### src/rtl/delta_stress_tracker.sv
// delta_stress_tracker
//   Compares each qualified stress-status sample against the previous accepted
//   sample. It reports fall/rise pulses, the change magnitude, a saturating run
//   length of "equal" comparisons, a stable flag and a held trend direction.
//   A change whose magnitude is at most DEADBAND counts as equal.
//
// Ports
//   clk          rising-edge clock
//   reset        asynchronous active-low reset
//   clear        synchronous restart; takes priority over sample_valid
//   sample_valid status carries a new sample this cycle
//   status       unsigned stress sample, WIDTH bits
//   decreased    1-cycle pulse: last sample fell by more than DEADBAND
//   increased    1-cycle pulse: last sample rose by more than DEADBAND
//   stable       stable_count >= STABLE_LEN
//   delta        |status - prev| of the last comparison
//   stable_count saturating run of equal comparisons
//   trend        00 UNKNOWN, 01 FALLING, 10 RISING, 11 STABLE
module delta_stress_tracker #(
   parameter int WIDTH      = 3,
   parameter int STABLE_LEN = 2,
   parameter int DEADBAND   = 0,
   parameter int CNT_W      = 4
) (
   input  logic             clk,
   input  logic             reset,
   input  logic             clear,
   input  logic             sample_valid,
   input  logic [WIDTH-1:0] status,
   output logic             decreased,
   output logic             increased,
   output logic             stable,
   output logic [WIDTH-1:0] delta,
   output logic [CNT_W-1:0] stable_count,
   output logic [1:0]       trend
);

   typedef enum logic [1:0] {
      T_UNKNOWN = 2'b00,
      T_FALLING = 2'b01,
      T_RISING  = 2'b10,
      T_STABLE  = 2'b11
   } trend_e;

   localparam logic [WIDTH:0]   DB      = (WIDTH+1)'(DEADBAND);
   localparam logic [CNT_W-1:0] SL      = CNT_W'(STABLE_LEN);
   localparam logic [CNT_W-1:0] CNT_MAX = '1;

   logic [WIDTH-1:0] prev_q, prev_d;
   logic             have_q, have_d;
   logic             dec_q, dec_d;
   logic             inc_q, inc_d;
   logic             stable_q, stable_d;
   logic [WIDTH-1:0] delta_q, delta_d;
   logic [CNT_W-1:0] cnt_q, cnt_d;
   trend_e           trend_q, trend_d;

   // One extra bit makes the difference exact across the full unsigned range,
   // so 0 -> max and max -> 0 never wrap.
   logic signed [WIDTH:0] diff, diff_neg;
   logic        [WIDTH:0] mag;

   always_comb begin
      diff     = $signed({1'b0, status}) - $signed({1'b0, prev_q});
      diff_neg = -diff;
      mag      = diff[WIDTH] ? $unsigned(diff_neg) : $unsigned(diff);
   end

   always_comb begin
      prev_d   = prev_q;
      have_d   = have_q;
      dec_d    = 1'b0;
      inc_d    = 1'b0;
      stable_d = stable_q;
      delta_d  = delta_q;
      cnt_d    = cnt_q;
      trend_d  = trend_q;

      if (clear) begin
         prev_d   = '0;
         have_d   = 1'b0;
         stable_d = 1'b0;
         delta_d  = '0;
         cnt_d    = '0;
         trend_d  = T_UNKNOWN;
      end else if (sample_valid) begin
         prev_d = status;
         have_d = 1'b1;
         // The first sample after restart only seeds the reference.
         if (have_q) begin
            delta_d = mag[WIDTH-1:0];
            if (mag <= DB) begin
               cnt_d    = (cnt_q == CNT_MAX) ? cnt_q : cnt_q + 1'b1;
               stable_d = (cnt_d >= SL);
               if (stable_d) trend_d = T_STABLE;
            end else if (diff[WIDTH]) begin
               dec_d    = 1'b1;
               cnt_d    = '0;
               stable_d = 1'b0;
               trend_d  = T_FALLING;
            end else begin
               inc_d    = 1'b1;
               cnt_d    = '0;
               stable_d = 1'b0;
               trend_d  = T_RISING;
            end
         end
      end
   end

   always_ff @(posedge clk or negedge reset) begin
      if (!reset) begin
         prev_q   <= '0;
         have_q   <= 1'b0;
         dec_q    <= 1'b0;
         inc_q    <= 1'b0;
         stable_q <= 1'b0;
         delta_q  <= '0;
         cnt_q    <= '0;
         trend_q  <= T_UNKNOWN;
      end else begin
         prev_q   <= prev_d;
         have_q   <= have_d;
         dec_q    <= dec_d;
         inc_q    <= inc_d;
         stable_q <= stable_d;
         delta_q  <= delta_d;
         cnt_q    <= cnt_d;
         trend_q  <= trend_d;
      end
   end

   assign decreased    = dec_q;
   assign increased    = inc_q;
   assign stable       = stable_q;
   assign delta        = delta_q;
   assign stable_count = cnt_q;
   assign trend        = trend_q;

endmodule
### config.mk
export PLATFORM = asap7
export DESIGN_NAME = delta_stress_tracker
export DESIGN_NICKNAME = d
export VERILOG_FILES = /design/src/rtl/delta_stress_tracker.sv
export SDC_FILE = /design/constraint.sdc
export NUM_CORES = 1
export LEC_CHECK = 0
export ABC_AREA = 1
export BUFFER_PORTS_ARGS = -buffer_cell BUFx2_ASAP7_75t_R
export CORE_UTILIZATION = 35
export CORNER = BC
export CTS_CLUSTER_DIAMETER = 8
export CTS_CLUSTER_SIZE = 20
export DETAILED_ROUTE_END_ITERATION = 12
export GPL_ROUTABILITY_DRIVEN = 1
export PLACE_DENSITY_LB_ADDON = 0.15
export SYNTH_ARGS = -nofsm -noshare
export SYNTH_HDL_FRONTEND = slang
export SYNTH_SLANG_ARGS = --single-unit
### constraint.sdc
# times in ps, capacitances in fF
create_clock -name clk -period 280 [get_ports clk]
set_input_delay 14 -clock clk [delete_from_list [all_inputs] [get_ports clk]]
set_output_delay 14 -clock clk [all_outputs]
set_load 0.5 [all_outputs]
==> results.rst, run 1 <==
.. list-table::
   :header-rows: 1

   * - Metric
     - Value
   * - M3 wire length
     - 108 um
   * - Leak Pwr
     - 8.58 nW
   * - Worst Setup Path Type
     - reg2reg
   * - Number of distinct library cell variants in the gate-level netlist after synthesis
     - 27
   * - Layout overhead on the synthesized area
     - 27.2%
   * - GRT Util Overall
     - 0.0433
   * - Number of search-and-repair iterations in the first detailed-routing pass
     - 3
   * - Design Power
     - 0.150 mW
   * - Num ports
     - 19
   * - Total core area
     - 39.6 um2
   * - Gate count of the mapped netlist
     - 98
   * - Number of pins exceeding their max-slew limit in the final report
     - 0
   * - Cell Area, Synth
     - 14.4 um2
   * - M4 routed wirelength
     - 13 um
   * - Share of the synthesized area in the top cell type
     - 0.420
   * - Congestion Overflow GR
     - 0
   * - Per-instance average area after synthesis
     - 0.147 um2
   * - Peak VDD IR
     - 2.18 mV
   * - Count of instances resized after the clock tree is built
     - 0
   * - Worst setup path startpoint
     - prev_q[1]
   * - Dominant synthesized flop cell
     - DFFASRHQNx1_ASAP7_75t_R
   * - Number of buffers on the longest clock path
     - 2
   * - Transition time of the tightest slew-check pin
     - 52.1 ps
   * - End of the worst register-to-register path
     - trend[0]
   * - Die extent in y
     - 8.42 um
   * - RR Startpoint
     - prev_q[1]
   * - Wire length the detailed router placed on M2
     - 85 um
   * - TritonCTS buffer count
     - 3
   * - Leading area contributor after synthesis
     - DFFASRHQNx1_ASAP7_75t_R
   * - YS warnings
     - 1
   * - Maximum level of the CTS H-tree
     - 1
   * - Number of nets in the finished design
     - 151
   * - PortBufs
     - 18
   * - Starting utilization of the core area
     - 0.365
   * - Element type at the critical path end
     - register
   * - DRC violations left
     - 0
   * - Floorplan die width
     - 8.42 um
   * - Count of state elements after synthesis
     - 16
   * - Weighted congestion at the end of routability-driven global placement
     - 0.465
   * - Fmax
     - 4340 MHz
   * - Half-perimeter wire length after placement
     - 182 um
   * - Sink count of the clock tree
     - 16
   * - Drt via density
     - 4.73
   * - Startpoint Class
     - register
   * - CTS root buf
     - BUFx2_ASAP7_75t_R
   * - Setup repair after global routing missed its margin
     - no
   * - Critical Path Fanout Max
     - 3
   * - Minimum period implied by the final worst setup slack
     - 231 ps
   * - Relative slew margins
     - 0.837
   * - Maximum number of pins on one net before global-route repair
     - 17
   * - Starting DRC count in detailed routing
     - 19
   * - Async SR Flop Fraction
     - 1.00
   * - Layout Cells excl Fill
     - 186
   * - Setup violation total in the final timing report
     - 0
   * - Routed length per placed instance
     - 1.18 um
   * - Remaining antenna violation count after routing
     - 0
   * - Sum of negative setup slack
     - 0 ps
   * - Required time at the worst-slack endpoint
     - 299 ps
   * - Sequential fraction of the synthesis area
     - 0.420
   * - Die footprint
     - 70.9 um2
   * - Top cells by area in the synthesized netlist
     - DFFASRHQNx1_ASAP7_75t_R (42%), AO22x1_ASAP7_75t_R (5.5%), INVx1_ASAP7_75t_R (5.5%)
   * - Post-Route WL
     - 220 um
   * - Top Layer Used
     - M5
   * - Diode count
     - 0
   * - Crit path capture
     - trend[0]
   * - Wire length of the first global-routing pass
     - 379 um
   * - Outcome
     - completed
   * - Number of placement rows
     - 23
   * - Post-route clock skew
     - 2.03 ps
   * - Data arrival at the endpoint of the critical path
     - 250 ps
   * - Final hold viol count
     - 0
   * - Worst R2R Path Depth
     - 9
   * - Power density relative to cell area
     - 8190 mW/mm2
   * - Clock tree from TritonCTS
     - done
   * - Clock latency of the later-clocked register in the worst-skew pair
     - 32 ps
   * - Hold_ws
     - 6.24 ps
   * - Worst hold-check path type
     - in2reg
   * - Max Cap Violations
     - 0
   * - Library cell with the highest instance count after synthesis
     - INVx1_ASAP7_75t_R
   * - Cell total after placement
     - 177
   * - Clock-pin slew on the worst setup and hold paths
     - 20 ps
   * - Count of vias placed by the detailed router
     - 879
   * - Fin crit share
     - 0.823
   * - Layout cell share with drive strength beyond 1
     - 0.364
   * - Most frequent cells after synthesis
     - INVx1_ASAP7_75t_R (18), DFFASRHQNx1_ASAP7_75t_R (16), NOR2x1_ASAP7_75t_R (9), AO22x1_ASAP7_75t_R (6)
   * - Vias in the first global route
     - 921
   * - Setup slack, reg-to-reg
     - 49 ps
where the power goes:
| group | switching [mW] | total, mW | internal (mW) |
|---|---|---|---|
| registers | 0.00235 | 0.0600 | 0.0576 |
| clock network | 0.0264 | 0.0411 | 0.0146 |
| logic | 0.0282 | 0.0493 | 0.0211 |
through the flow:
stage / instance area (um2) / util / setup slack [ps]
6_report: 18.4 / 0.464 / 49.5
5_1_grt: 18.4 / 0.464 / 42.1
4_1_cts: 18.3 / 0.462 / 4.14
3_5_place_dp: 17.7 / 0.447 / 7.89
3_3_place_gp: 17.7 / 0.447 / 11.4
2_1_floorplan: 15.1 / - / 18.1
cells in the final DEF (no fill, tap or decap), types with 4 or more instances in the layout:
cell	instances
AO21x1_ASAP7_75t_R	4
AO22x1_ASAP7_75t_R	6
AOI21x1_ASAP7_75t_R	4
BUFx2_ASAP7_75t_R	26
DFFASRHQNx1_ASAP7_75t_R	16
INVx1_ASAP7_75t_R	18
NOR2x1_ASAP7_75t_R	9
TIEHIx1_ASAP7_75t_R	16
flip-flops by register name, summed over array words and instances, names as in the netlist:
| register | count |
|---|---|
| decreased | 1 |
| delta | 3 |
| have_q | 1 |
| increased | 1 |
| prev_q | 3 |
| stable | 1 |
| stable_count | 4 |
| trend | 2 |
per-layer routing:
layer	track usage	vias up
M3	0.0857	30
M1	-	365
M2	0.0864	468
M7	0	-
M4	0.0174	16
M5	0.0239	0
M6	0	0
critical path, stage by stage (launching register included):
cell	delay, ps
DFFASRHQNx1_ASAP7_75t_R	51
INVx1_ASAP7_75t_R	18
FAx1_ASAP7_75t_R	23
FAx1_ASAP7_75t_R	40
BUFx3_ASAP7_75t_R	22
INVx1_ASAP7_75t_R	9
NOR3x1_ASAP7_75t_R	12
AOI21x1_ASAP7_75t_R	17
OAI21x1_ASAP7_75t_R	13
NAND2x2_ASAP7_75t_R	10
how the worst min path moves through the flow:
stage	from	endpoint	slack [ps]	cells after the start
2_1_floorplan	reset	decreased	-3	0
5_1_grt	sample_valid	have_q	5	3
3_5_place_dp	reset	stable_count[2]	21	1
3_3_place_gp	reset	have_q	21	1
4_1_cts	sample_valid	have_q	6	3
6_report	sample_valid	have_q	6	3
cells by family after synthesis:
kind of cell,after synthesis,share of synthesized area
other,1,0.00303
and+or+nand+nor,25,0.206
buffers and inverters,26,0.0980
xor gates and xnor gates,6,0.0677
DFF,16,0.420
adders and majority gates,2,0.0283
AOI/OAI and AO/OA,22,0.177
layout make-up:
| type | count | area, um2 |
|---|---|---|
| Fill cell | 217 | 21.2 |
| Multi-Input combinational cell | 55 | 6.91 |
| Sequential cell | 16 | 6.07 |
| Timing Repair Buffer | 25 | 1.85 |
| Tap cell | 46 | 1.34 |
| Inverter | 25 | 1.27 |
| Tie cell | 16 | 0.700 |
| Clock buffer | 3 | 0.219 |
repair_timing:
item,4_1_cts,5_1_grt
hold endpoints to repair,19,0
setup buffers,0,1
hold buffers,5,0
setup endpoints to repair,0,4
Power figures use the tool's default switching activity.
==> run 2, diff against run 1 <==
==> constraint.sdc (replaced) <==
# times in ps, capacitances in fF
create_clock -name clk -period 202 [get_ports clk]
set_input_delay 10.1 -clock clk [delete_from_list [all_inputs] [get_ports clk]]
set_output_delay 10.1 -clock clk [all_outputs]
set_load 0.5 [all_outputs]
==> results.rst, run 2 (synthesis results as in run 1) <==
.. list-table::
   :header-rows: 1

   * - Metric
     - Value
   * - M3 wire length
     - 112 um (+3.7%)
   * - Outcome
     - finished, violations left
   * - Commonest cells after routing, fill and taps aside
     - BUFx2_ASAP7_75t_R (25), INVx1_ASAP7_75t_R (16), DFFASRHQNx1_ASAP7_75t_R (16), TIEHIx1_ASAP7_75t_R (16), NOR2x1_ASAP7_75t_R (9)
   * - Post-Route WL
     - 229 um (+4.1%)
   * - Count of vias placed by the detailed router
     - 904 (+2.8%)
   * - Maximum number of pins on one net before global-route repair
     - 17 (unchanged)
   * - Remaining antenna violation count after routing
     - 0 (unchanged)
   * - Clock tree from TritonCTS
     - done
   * - Final hold viol count
     - 0 (unchanged)
   * - Num ports
     - 19 (unchanged)
   * - Worst hold-check path type
     - in2reg
   * - Half-perimeter wire length after placement
     - 191 um (+5.3%)
   * - Number of search-and-repair iterations in the first detailed-routing pass
     - 2 (-1)
   * - Floorplan die width
     - 8.42 um (unchanged)
   * - Clock network power share
     - 0.341 (+0.068)
   * - Transition time of the tightest slew-check pin
     - 52.4 ps (+0.345 ps)
   * - RR Startpoint
     - prev_q[0]
   * - Setup slack after placement
     - -11.1 ps (-19.0 ps)
   * - TritonCTS buffer count
     - 3 (unchanged)
   * - Sink count of the clock tree
     - 16 (unchanged)
   * - Maximum level of the CTS H-tree
     - 1 (unchanged)
   * - Number of placement rows
     - 23 (unchanged)
   * - Critical Path Fanout Max
     - 4 (+1)
   * - Sequential power share
     - 0.347 (-0.052)
   * - Number of nets in the finished design
     - 156 (+3.3%)
   * - Post-route clock skew
     - 2.64 ps (+0.602 ps)
   * - Setup repair after global routing missed its margin
     - yes
   * - Minimum period implied by the final worst setup slack
     - 208 ps (-22.6 ps)
   * - Startpoint Class
     - register
   * - Relative slew margins
     - 0.836 (-0.00108)
   * - Starting DRC count in detailed routing
     - 26 (+7)
   * - Peak VDD IR
     - 3.59 mV (+64%)
   * - Switching part of the total
     - 0.345 (-0.0338)
   * - Required time at the worst-slack endpoint
     - 222 ps (-78 ps)
   * - Die footprint
     - 70.9 um2 (unchanged)
   * - Longest individual stage delay on the worst path
     - 47 ps (-4 ps)
   * - Power density relative to cell area
     - 12500 mW/mm2 (+53%)
   * - Crit path buf inv count
     - 1 (-2)
   * - Clock latency of the later-clocked register in the worst-skew pair
     - 33 ps (about the same)
   * - Number of flip-flops under the largest register name
     - 4 (unchanged)
   * - GRT Util Overall
     - 0.0453 (+0.00202)
   * - Vias in the first global route
     - 932 (+1.2%)
   * - Critical path cell sequence
     - NOR2x1 -> FAx1 -> FAx1 -> BUFx3 -> NAND3x2 -> AOI21x1 -> NAND3x1 -> NAND2x2
   * - Hold_ws
     - 1.16 ps (-5.07 ps)
   * - Leak Pwr
     - 9.31 nW (+8.6%)
   * - Die extent in y
     - 8.42 um (unchanged)
   * - Number of buffers on the longest clock path
     - 2 (unchanged)
   * - Layout cell share with drive strength beyond 1
     - 0.418 (+0.0535)
   * - Wire length the detailed router placed on M2
     - 91 um (+7.1%)
   * - CTS root buf
     - BUFx2_ASAP7_75t_R
   * - Crit-path most repeated cell
     - FAx1_ASAP7_75t_R
   * - PortBufs
     - 18 (unchanged)
   * - Total core area
     - 39.6 um2 (unchanged)
   * - Starting utilization of the core area
     - 0.365 (unchanged)
   * - Clock-pin slew on the worst setup and hold paths
     - 22 ps (+2 ps)
   * - Element type at the critical path end
     - register
   * - Drt via density
     - 4.71 (-0.37%)
   * - Origin of the worst min-delay path
     - sample_valid
   * - Wire length of the first global-routing pass
     - 392 um (+3.4%)
   * - Combinational share of power
     - 0.312 (-0.016)
   * - Slowest stage cell, crit path
     - DFFASRHQNx1_ASAP7_75t_R
   * - DRC violations left
     - 0 (unchanged)
   * - Cell family with most CP delay
     - adder cells
   * - Worst setup path startpoint
     - prev_q[0]
   * - Routed length per placed instance
     - 1.19 um (+0.84%)
   * - Layout overhead on the synthesized area
     - 31.7%
   * - Diode count
     - 0 (unchanged)
   * - Leading cell type in the layout, fill and taps excluded
     - BUFx2_ASAP7_75t_R
   * - Worst Setup Path Type
     - reg2reg
   * - Max Cap Violations
     - 0 (unchanged)
   * - Minimum setup slack in the final design
     - -5.95 ps (-55.4 ps)
   * - Congestion Overflow GR
     - 0 (unchanged)
   * - Weighted congestion at the end of routability-driven global placement
     - 0.459 (-1.2%)
   * - Setup violation total in the final timing report
     - 3 (+3)
   * - Fin crit share
     - 1.03 (+0.206)
   * - Switching pwr
     - 0.0823 mW (+44%)
   * - Top Layer Used
     - M5
   * - M4 routed wirelength
     - 14 um (+7.7%)
   * - Violations in the final reports
     - setup timing
   * - Number of pins exceeding their max-slew limit in the final report
     - 0 (unchanged)
   * - Internal power component
     - 0.156 mW (+67%)
   * - Data arrival at the endpoint of the critical path
     - 228 ps (-22 ps)
   * - Fmax
     - 4810 MHz (+11%)
## run 2: cell types whose count changed in the layout (fill, tap and decap cells not counted), sizes merged
cell / change
BUF: +6
## run 2: tightest hold or removal path: cells and delay by family
family / cells / cell delay [ps]
AOI/OAI and AO/OA: 1 / 16
buffers and inverters: 1 / 12
and+or+nand+nor: 1 / 10
## run 2: layout make-up
| type | instances | area (um2) |
|---|---|---|
| inverters | 25 | 1.30 |
| repair buffers | 30 | 2.30 |
| multi-input cells | 55 | 6.91 |
| clock buffers | 4 | 0.394 |
| well taps | 46 | 1.34 |
| flip-flops and latches | 16 | 6.07 |
| fillers | 217 | 20.6 |
| tie cells | 16 | 0.700 |
## run 2: path summary, 6_finish.rpt
path                                         to  slack [ps]  cells after the start
worst max-delay path                   trend[0]          -6                      8
min in group asynchronous             prev_q[2]           3                      3
max in group asynchronous       stable_count[0]         186                      3
worst min register to register         delta[0]          48                      2
worst min-delay path                  prev_q[2]           1                      3
worst max register to register         trend[0]          -6                      8
## run 2: per-stage QoR
step	total power [mW]	utilization	TNS, ps	cells	area (um2)
floorplan	0.137	-	-333	113	15.1
global placement	0.155	0.458	-22.3	182	18.1
detailed placement	0.156	0.458	-31.2	182	18.1
CTS	0.242	0.480	-27.1	192	19.0
global route	0.247	0.480	-72.4	192	19.0
finish	0.238	0.480	-15.6	192	19.0
## run 2: what timing repair did
item / in CTS / in global routing
setup buffers: 2 / 0
gates cloned: 0 / 0
endpoints found under the hold margin: 18 / 0
endpoints found under the setup margin: 7 / 8
pin swaps: 12 / 12
resized for setup: 1 / 1
hold buffers: 4 / 0
## run 2: layer usage
| metal | global-route usage | vias up |
|---|---|---|
| M2 | 0.0953 | 490 |
| M1 | - | 378 |
| M6 | 0 | 0 |
| M3 | 0.0880 | 23 |
| M4 | 0.0180 | 13 |
| M7 | 0 | - |
| M5 | 0.0221 | 0 |
## run 2: power by group through the flow
stage / clock network [mW] / registers [mW] / logic (mW)
finish: 0.0812 / 0.0828 / 0.0744
global route: 0.0862 / 0.0831 / 0.0781
CTS: 0.0843 / 0.0828 / 0.0750
detailed placement: 0 / 0.0853 / 0.0702
global placement: 0 / 0.0852 / 0.0701
floorplan: 0 / 0.0856 / 0.0513
